<file path="config.mk">
export PLATFORM = asap7
export DESIGN_NAME = abs_diff_accum
export DESIGN_NICKNAME = d
export VERILOG_FILES = /design/src/rtl/abs_diff_accum.sv
export SDC_FILE = /design/constraint.sdc
export NUM_CORES = 1
export LEC_CHECK = 0
export BUFFER_PORTS_ARGS = -buffer_cell BUFx2_ASAP7_75t_R
export CORE_ASPECT_RATIO = 1.4
export CORE_MARGIN = 1.2
export CORE_UTILIZATION = 55
export CORNER = TC
export CTS_CLUSTER_DIAMETER = 40
export DETAILED_ROUTE_END_ITERATION = 16
export MAX_ROUTING_LAYER = M5
export PLACE_DENSITY = 0.77
export SYNTH_ARGS = -nofsm -noshare
export SYNTH_HDL_FRONTEND = slang
export SYNTH_SLANG_ARGS = --single-unit
</file>
<file path="constraint.sdc">
# times in ps, capacitances in fF
create_clock -name clk -period 670 [get_ports clk]
set_clock_uncertainty 20 [all_clocks]
set_input_delay 100.5 -clock clk [delete_from_list [all_inputs] [get_ports clk]]
set_output_delay 100.5 -clock clk [all_outputs]
set_load 1 [all_outputs]
</file>
<file path="src/rtl/abs_diff_accum.sv">
// Block SAD accumulator: sums N unsigned 9-bit differences with saturation,
// tracks the block maximum and holds each result on a valid/ready output.
module abs_diff_accum #(
    parameter int N     = 8,
    parameter int SUM_W = 16
) (
    input  logic             clk,
    input  logic             rst,
    input  logic             in_valid,
    output logic             in_ready,
    input  logic [8:0]       diff,
    input  logic             flush,
    output logic             out_valid,
    input  logic             out_ready,
    output logic [SUM_W-1:0] sum,
    output logic [8:0]       max_diff,
    output logic             sat
);
    localparam int CNT_W = $clog2(N);
    localparam logic [CNT_W-1:0] LAST = CNT_W'(N - 1);

    // Handshake: a sample moves on an edge where in_valid && in_ready; a
    // result moves on an edge where out_valid && out_ready. in_ready is a
    // pure decode of the state register, never of out_ready.
    typedef enum logic {
        ACC  = 1'b0,
        HOLD = 1'b1
    } state_t;

    state_t state_q, state_d;

    logic [SUM_W-1:0] acc_q, acc_d;
    logic [8:0]       mx_q, mx_d;
    logic             ovf_q, ovf_d;
    logic [CNT_W-1:0] cnt_q;
    logic [SUM_W:0]   add_ext;
    logic             accept;
    logic             last;

    assign accept = in_valid && in_ready;
    assign last   = (cnt_q == LAST);

    // FSM: state register
    always_ff @(posedge clk or posedge rst) begin
        if (rst) state_q <= ACC;
        else     state_q <= state_d;
    end

    // FSM: next state; flush discards the Nth sample too, so no HOLD entry
    always_comb begin
        state_d = state_q;
        case (state_q)
            ACC:     if (accept && last && !flush) state_d = HOLD;
            HOLD:    if (out_ready)                state_d = ACC;
            default: state_d = ACC;
        endcase
    end

    // FSM: outputs
    always_comb begin
        in_ready  = (state_q == ACC);
        out_valid = (state_q == HOLD);
    end

    // Next-sample arithmetic; once ovf is set the sum stays pinned at all ones
    always_comb begin
        add_ext = {1'b0, acc_q} + {{(SUM_W - 8){1'b0}}, diff};
        ovf_d   = ovf_q | add_ext[SUM_W];
        acc_d   = ovf_d ? '1 : add_ext[SUM_W-1:0];
        mx_d    = (diff > mx_q) ? diff : mx_q;
    end

    always_ff @(posedge clk or posedge rst) begin
        if (rst) begin
            acc_q    <= '0;
            mx_q     <= '0;
            ovf_q    <= 1'b0;
            cnt_q    <= '0;
            sum      <= '0;
            max_diff <= '0;
            sat      <= 1'b0;
        end else if (state_q == ACC) begin
            if (flush) begin
                acc_q <= '0;
                mx_q  <= '0;
                ovf_q <= 1'b0;
                cnt_q <= '0;
            end else if (accept) begin
                if (last) begin
                    sum      <= acc_d;
                    max_diff <= mx_d;
                    sat      <= ovf_d;
                    acc_q    <= '0;
                    mx_q     <= '0;
                    ovf_q    <= 1'b0;
                    cnt_q    <= '0;
                end else begin
                    acc_q <= acc_d;
                    mx_q  <= mx_d;
                    ovf_q <= ovf_d;
                    cnt_q <= cnt_q + CNT_W'(1);
                end
            end
        end
    end

endmodule

</file>
==> results.json, run 1 <==
{
  "netlist-cell-type-count": 42,
  "min_period_ps": 447,
  "drive_gt1_share_pct": 30.5,
  "gp_congestion": 0.616,
  "drv_cap": 0,
  "grt_max_degree": 57,
  "post_cts_resized": 0,
  "drt_first_pass_iters": 4,
  "arrival_ps": 484,
  "async_flop_share_pct": 100,
  "synth_top_area_cell": "DFFASRHQNx1",
  "cts-root-buf": "BUFx4",
  "max_stage_delay_ps": 87,
  "grt_use_total_pct": 11.4,
  "syn_avg_cell_area_sq_um": 0.139,
  "vias": 4017,
  "drv_slew": 0,
  "cts_tree": "done",
  "drc": 0,
  "setup_violations": 0,
  "core_area_sq_um": 101,
  "grt_pass1_wl_um": 1830,
  "crit_required_ps": 707,
  "fmax_mhz": 2240,
  "diodes": 0,
  "cts_setup_buffers": 0,
  "first_global_vias": 3834,
  "hp-class": "in2reg",
  "io_pins": 42,
  "synthFlopType": "DFFASRHQNx1",
  "hold_viol": 0,
  "synthMostInstantiatedCell": "INVx1",
  "p_leak_uw": 0.0456,
  "slew_headroom_pct": 20.7,
  "cp_cell_sequence": "OR2x2 > FAx1 > MAJx2 > OAI21x1 > AO21x2 > AOI211x1 > OA21x2 > OR4x1",
  "rows": 44,
  "routed_wl_um": 1120,
  "ys_seq_elements": 56,
  "critical_path.startpoint_type": "flop",
  "drtAntennaViolNets": 0,
  "die_w_um": 11.0,
  "fin_crit_sh_pct": 66.7,
  "cts.clk_slew.worst_paths_ps": 33,
  "hpwl_um": 845,
  "drtIter0Drc": 144,
  "cts_buffers": 5,
  "synth_top_area_share_pct": 37.3,
  "status": "completed",
  "syn_area_sq_um": 56.9,
  "post_drt_via_cell_ratio": 6.94,
  "ir_worst_vdd_mv": 1.29,
  "cp_top_family": "compound AO/OA/AOI/OAI gates",
  "clk_path_buf_depth": 2,
  "synth.area.top_cells": "DFFASRHQNx1, XNOR2x2, OA21x2, AO21x1, INVx1",
  "critPathMaxFanout": 16,
  "setup_tns_ps": 0,
  "gr-total-overflow": 0,
  "die-area_sq_um": 159,
  "tightest_slew_ps": 254,
  "synthCells": 411,
  "cp_num_buf_inv": 0,
  "wl_per_cell_um": 1.94,
  "cts_hold_buffers": 0,
  "rsz0062_at_grt": "false",
  "initial_utilization_pct": 56.2,
  "setup.worst_path.class": "reg2reg",
  "nets": 505,
  "die_h_um": 14.4,
  "yosys_warnings": 1,
  "nFillCells": 588,
  "ys_seq_area_share_pct": 37.3,
  "h-tree-depth": 2,
  "numPortBuffers": 41,
  "synthTopCellsByCount": "INVx1, DFFASRHQNx1, AO21x1",
  "final_util_pct": 62.7,
  "power.density_mw_per_mm2": 3090,
  "clk_latency_ps": 62,
  "slowest_stage": "AOI211x1",
  "clock_sinks": 56,
  "endpoint_kind": "flop",
  "area_delta_synth_final_pct": 11.6
}
-- worst reg2reg max path, stage by stage, from the launching register on --
cell         delay (ps)
DFFASRHQNx1          82
OR2x2                34
FAx1                 24
MAJx2                40
OAI21x1              18
AO21x2               32
AOI211x1             87
OA21x2               68
OR4x1                38
-- worst paths after layout --
check,start,cells past startpoint,slack (ps),to
max in group asynchronous,rst,2,507,sum[3]$_DFFE_PP0P_
hold / removal,out_ready,2,22,out_valid$_DFF_PP0_
min in group asynchronous,rst,2,72,cnt_q[1]$_DFFE_PP0P_
setup / recovery,acc_q[0]$_DFFE_PP0P_,8,223,acc_q[8]$_DFFE_PP0P_
setup reg to reg,acc_q[0]$_DFFE_PP0P_,8,223,acc_q[8]$_DFFE_PP0P_
hold reg to reg,sum[4]$_DFFE_PP0P_,1,37,sum[4]$_DFFE_PP0P_
-- cell type report --
class | instances | area (sq um) | share of cell area [%]
Inverter | 66 | 2.90 | 4.57
Tie cell | 56 | 2.45 | 3.85
Clock inverter | 2 | 0.233 | 0.367
Multi-Input combinational cell | 263 | 30.4 | 47.9
Timing Repair Buffer | 42 | 3.08 | 4.84
Sequential cell | 56 | 21.2 | 33.4
Clock buffer | 6 | 0.685 | 1.08
Tap cell | 88 | 2.57 | 4.04
-- placed cells by master (no fill, tap or decap), drive strengths merged, types with 6 or more instances in the layout --
master and n:
AND4 6, OA21 29, TIEHI 56, NOR2 7, AO21 34, AND3 7, DFFASRHQN 56, AND2 19
OA22 6, AOI21 9, BUF 48, AO221 7, NAND2 20, OR3 12, OR4 11, AO32 12
OAI22 6, INV 68, XNOR2 27, OAI21 8, OA211 6, AOI211 9
-- logic make-up (layout without fill, tap and decap cells) --
family,Yosys count,count (layout),synth area share (%)
simple gates,93,93,15.5
fa+ha+maj,4,4,1.05
flops,56,56,37.3
xor+xnor,28,28,7.94
buf+inv,91,116,9.22
other cells,1,56,0.0768
compound gates,138,138,28.9
-- stage by stage --
step           area, sq um  setup slack (ps)  total power, uW  hold slack, ps  instances
3_5_place_dp          62.6               165              143            37.7        571
6_report              63.6               223              196            22.0        579
4_1_cts               63.6               223              197            20.7        579
5_1_grt               63.6               209              203            16.9        579
3_3_place_gp          62.6               171              142            37.8        571
2_1_floorplan         59.3               237              138            35.2        466
-- sequential cells by signal, summed over array words and instances, names as in the netlist --
name	count
acc_q	16
sum	16
max_diff	9
mx_q	9
cnt_q	3
out_valid	1
ovf_q	1
sat	1
-- per-layer routing --
metal / routed length (um) / vias to the layer above / track usage, % / share of wire, %
M1: - / 1525 / - / -
M2: 362 / 2247 / 17.1 / 32
M3: 645 / 200 / 20.3 / 58
M4: 65 / 45 / 1.58 / 5.8
M5: 47 / 0 / 3.15 / 4.2
M6: 0 / 0 / - / 0
M7: 0 / - / - / 0
-- power breakdown --
group / switching, uW / total, uW / internal, uW
combinational: 37.0 / 69.9 / 32.9
clock: 34.5 / 55.4 / 20.9
sequential: 5.93 / 71.2 / 65.2
total: 77.5 / 196 / 119
No activity file was read; power rests on OpenSTA's default activity.
==> inputs of run 2 (changes only) <==
==> constraint.sdc (replaced) <==
# times in ps, capacitances in fF
create_clock -name clk -period 457 [get_ports clk]
set_clock_uncertainty 20 [all_clocks]
set_input_delay 68.55 -clock clk [delete_from_list [all_inputs] [get_ports clk]]
set_output_delay 68.55 -clock clk [all_outputs]
set_load 1 [all_outputs]
==> results.json, run 2 (synthesis results as in run 1) <==
{
  "routed_wl_um": 1120,
  "critical_path.startpoint_type": "flop",
  "fmax_mhz": 2520,
  "status": "completed",
  "reg2reg_setup_slack_ps": 61,
  "wl_per_cell_um": 1.91,
  "setup_violations": 0,
  "top_usage_layer": "M3",
  "area_delta_synth_final_pct": 12.9,
  "nets": 511,
  "io_pins": 42,
  "routed-wl-m3_um": 646,
  "drv_slew": 0,
  "wl_m2_um": 364,
  "endpoint_kind": "flop",
  "drtIter0Drc": 165,
  "hold_viol": 0,
  "final_common_cell": "INVx1",
  "drtAntennaViolNets": 0,
  "ir_worst_vdd_mv": 1.62,
  "rsz0062_at_grt": "false",
  "gp_congestion": 0.648,
  "m3_usage_pct": 20.1,
  "grt_max_degree": 57,
  "setup.worst_path.class": "reg2reg",
  "grt_util_m4_pct": 1.40,
  "core_area_sq_um": 101,
  "worst_r2r_path_depth": 6,
  "cts_tree": "done",
  "cts-root-buf": "BUFx4",
  "vias": 4069,
  "first_global_vias": 3687,
  "use_m2_pct": 17.0,
  "mostFrequentLayoutCells": "INVx1, DFFASRHQNx1, TIEHIx1, BUFx2, AO21x1",
  "hp-class": "in2reg",
  "worstReg2RegStart": "mx_q[3]$_DFFE_PP0P_",
  "cts_hold_buffers": 1,
  "cts.clk_slew.worst_paths_ps": 33,
  "reg2reg_to": "mx_q[5]$_DFFE_PP0P_",
  "die-area_sq_um": 159,
  "power.density_mw_per_mm2": 4520,
  "drive_gt1_share_pct": 31.4,
  "numPortBuffers": 41,
  "grt_use_total_pct": 11.1,
  "diodes": 0,
  "rows": 44,
  "tightest_slew_ps": 256,
  "min_path_cells": 3,
  "startpoint": "mx_q[3]$_DFFE_PP0P_",
  "post_cts_resized": 0,
  "drc": 0,
  "hpwl_um": 841,
  "h-tree-depth": 2,
  "worstHoldEndpoint": "out_valid$_DFF_PP0_",
  "drt_first_pass_iters": 4,
  "gr-total-overflow": 0,
  "p_leak_uw": 0.0463,
  "die_h_um": 14.4,
  "finalPower_uw": 291,
  "critPathMaxFanout": 15,
  "min_period_ps": 396,
  "setup_tns_ps": 0,
  "fin_crit_sh_pct": 86.7,
  "grt_pass1_wl_um": 1800,
  "post_drt_via_cell_ratio": 6.96,
  "wl_m4_um": 67,
  "crit_required_ps": 481,
  "drv_cap": 0,
  "cts_buffers": 5,
  "initial_utilization_pct": 56.2,
  "clk_path_buf_depth": 2,
  "die_w_um": 11.0,
  "hp-start": "out_ready",
  "clock_sinks": 56,
  "arrival_ps": 420,
  "slew_headroom_pct": 20.1,
  "clk_latency_ps": 61,
  "cts_setup_buffers": 0,
  "reg_top3": "acc_q (16), sum (16)"
}
[run 2: changes by cell type in the layout (fill, tap and decap cells not counted), sizes merged]
cell / previous run / this run
BUF: 48 / 54
INV: 68 / 67
CKINVDC: 0 / 1
[run 2: where the power goes]
| group | total, uW | internal [uW] | switching (uW) |
|---|---|---|---|
| Clock | 82.3 | 32.0 | 50.3 |
| Combinational | 104 | 49.1 | 55.1 |
| Sequential | 104 | 95.6 | 8.39 |
[run 2: area by class of cell]
type	count	area (sq um)
Fill cell	565	37.1
Multi-Input combinational cell	263	30.4
Sequential cell	56	21.2
Timing Repair Buffer	48	3.59
Inverter	66	2.90
Tap cell	88	2.57
Tie cell	56	2.45
Clock buffer	6	0.714
Clock inverter	2	0.408
[run 2: stage by stage]
step	util [%]	cells	worst slack (ps)	hold slack (ps)	area [sq um]
finish	63.4	585	60.9	6.68	64.3
global route	63.4	585	53.4	3.13	64.3
CTS	63.4	585	64.9	6.09	64.3
detailed placement	62.2	576	39.5	37.1	63.1
global placement	62.2	576	45.1	36.9	63.1
floorplan	-	466	56.1	35.2	59.3
[run 2: worst max-delay path: stages, from the launching register on]
cell,delay [ps]
DFFASRHQNx1,80
XNOR2x2,44
OR5x1,56
NOR3x1,22
AO21x1,70
AO21x1,50
AO32x1,34
[run 2: worst max path at each step]
stage | endpoint | slack (ps) | depth (start not counted)
floorplan | sum[6]$_DFFE_PP0P_ | 56 | 11
global placement | mx_q[5]$_DFFE_PP0P_ | 45 | 7
detailed placement | mx_q[4]$_DFFE_PP0P_ | 40 | 7
CTS | mx_q[5]$_DFFE_PP0P_ | 65 | 6
global route | mx_q[5]$_DFFE_PP0P_ | 53 | 6
finish | mx_q[5]$_DFFE_PP0P_ | 61 | 6
[run 2: per-layer routing]
| metal | up-vias | part of all wire, % |
|---|---|---|
| M1 | 1538 | - |
| M2 | 2288 | 33 |
| M3 | 203 | 58 |
| M4 | 40 | 6.0 |
| M5 | 0 | 3.8 |
| M6 | 0 | 0 |
| M7 | - | 0 |
==> inputs of run 3 (changes only) <==
--- a/config.mk
+++ b/config.mk
@@ -12,6 +12,7 @@
 export CORNER = TC
 export CTS_CLUSTER_DIAMETER = 40
 export DETAILED_ROUTE_END_ITERATION = 16
+export HOLD_SLACK_MARGIN = 15.0
 export MAX_ROUTING_LAYER = M5
 export PLACE_DENSITY = 0.77
 export SYNTH_ARGS = -nofsm -noshare
==> results.json, run 3 (synthesis results as in run 1) <==
{
  "hp-class": "in2reg",
  "reg2reg_setup_slack_ps": 59,
  "drv_slew": 0,
  "final_util_pct": 63.6,
  "critPathMaxFanout": 15,
  "endpoint_kind": "flop",
  "reg_top3": "acc_q (16), sum (16)",
  "post_drt_via_cell_ratio": 7.05,
  "gr-total-overflow": 0,
  "cts_tree": "done",
  "finalPower_uw": 291,
  "status": "completed",
  "routed_wl_um": 1120,
  "nets": 514,
  "die_h_um": 14.4,
  "rsz0062_at_grt": "false",
  "netSwitchingFraction_pct": 39.2,
  "clk_latency_ps": 61,
  "clock_sinks": 56,
  "die_w_um": 11.0,
  "drt_first_pass_iters": 4,
  "cts-root-buf": "BUFx4",
  "area_delta_synth_final_pct": 13.3,
  "initial_utilization_pct": 56.2,
  "crit_required_ps": 481,
  "drc": 0,
  "cp_cell_sequence": "XNOR2x2 > OR5x1 > NOR3x1 > AO21x1 > AO21x1 > AO32x1",
  "tightest_slew_ps": 256,
  "hold_viol": 0,
  "slew_headroom_pct": 19.9,
  "drv_cap": 0,
  "max_stage_delay_ps": 80,
  "vias": 4147,
  "mostFrequentLayoutCells": "INVx1, DFFASRHQNx1, TIEHIx1, BUFx2, AO21x1",
  "clk_path_buf_depth": 2,
  "slowest_stage": "DFFASRHQNx1",
  "setup_violations": 0,
  "gp_congestion": 0.648,
  "p_leak_uw": 0.0465,
  "final_common_cell": "INVx1",
  "cpMostUsedCell": "AO21x1",
  "h-tree-depth": 2,
  "min_period_ps": 398,
  "fmax_mhz": 2510,
  "drive_gt1_share_pct": 31.8,
  "switchingPower_uw": 114,
  "setup_tns_ps": 0,
  "grt_pass1_wl_um": 1810,
  "grt_use_total_pct": 11.2,
  "power.density_mw_per_mm2": 4510,
  "p_clk_share_pct": 28.3,
  "grt_max_degree": 57,
  "arrival_ps": 422,
  "wl_per_cell_um": 1.91,
  "first_global_vias": 3711,
  "cts_setup_buffers": 0,
  "cts_buffers": 5,
  "p_seq_share_pct": 35.8,
  "rows": 44,
  "power.share.combinational_pct": 35.9,
  "numPortBuffers": 41,
  "hpwl_um": 841,
  "setup.worst_path.class": "reg2reg",
  "die-area_sq_um": 159,
  "critical_path.startpoint_type": "flop",
  "ir_worst_vdd_mv": 1.62,
  "fin_crit_sh_pct": 87.0,
  "cellInternalPower_uw": 177,
  "diodes": 0,
  "io_pins": 42,
  "core_area_sq_um": 101,
  "drtIter0Drc": 131,
  "cts.clk_slew.worst_paths_ps": 33,
  "drtAntennaViolNets": 0
}
-- run 3: power groups by stage --
stage	registers, uW	logic [uW]	clock network [uW]
2_1_floorplan	106	95.5	0
6_report	104	105	82.4
4_1_cts	104	104	83.0
3_3_place_gp	107	102	0
5_1_grt	105	109	87.1
3_5_place_dp	107	103	0
-- run 3: worst paths after layout --
| check | from | end | depth (start not counted) |
|---|---|---|---|
| min | diff[2] | mx_q[2]$_DFFE_PP0P_ | 2 |
| max reg2reg | mx_q[3]$_DFFE_PP0P_ | mx_q[5]$_DFFE_PP0P_ | 6 |
| min in group asynchronous | rst | sum[1]$_DFFE_PP0P_ | 2 |
| max in group asynchronous | rst | mx_q[0]$_DFFE_PP0P_ | 2 |
| max | mx_q[3]$_DFFE_PP0P_ | mx_q[5]$_DFFE_PP0P_ | 6 |
| min reg2reg | sum[4]$_DFFE_PP0P_ | sum[4]$_DFFE_PP0P_ | 1 |
-- run 3: worst max-delay path, delay by kind of cell, from the launching register on --
family,cells,cell delay [ps]
and+or+nand+nor,2,78
xor gates and xnor gates,1,44
AOI/OAI and AO/OA,3,154
DFF,1,80
-- run 3: what timing repair did --
action | CTS | global route
gates resized for setup | 0 | 0
hold buffers | 4 | 0
endpoints found under the hold margin | 3 | 0
endpoints found under the setup margin | 0 | 0
-- run 3: metal layers --
metal | vias up | GRT usage [%] | wire (um)
M7 | - | - | 0
M6 | 0 | - | 0
M5 | 0 | 2.61 | 43
M4 | 41 | 1.45 | 76
M3 | 231 | 20.1 | 645
M2 | 2332 | 17.0 | 358
M1 | 1543 | - | -
-- run 3: area by class of cell --
class	instances	area, sq um
multi-input combinational	263	30.4
clock buffer	6	0.714
tie	56	2.45
sequential	56	21.2
clock inverter	2	0.408
tap	88	2.57
inverter	66	2.90
timing repair buffer	51	3.81
fill	561	36.9
-- run 3: per-stage QoR --
step / area, sq um / instances / hold slack (ps) / worst slack (ps)
2_1_floorplan: 59.3 / 466 / 35.2 / 56.1
3_3_place_gp: 63.1 / 576 / 36.9 / 45.1
3_5_place_dp: 63.1 / 576 / 37.1 / 39.5
4_1_cts: 64.5 / 588 / 18.8 / 64.9
5_1_grt: 64.5 / 588 / 18.3 / 53.5
6_report: 64.5 / 588 / 19.8 / 59.3
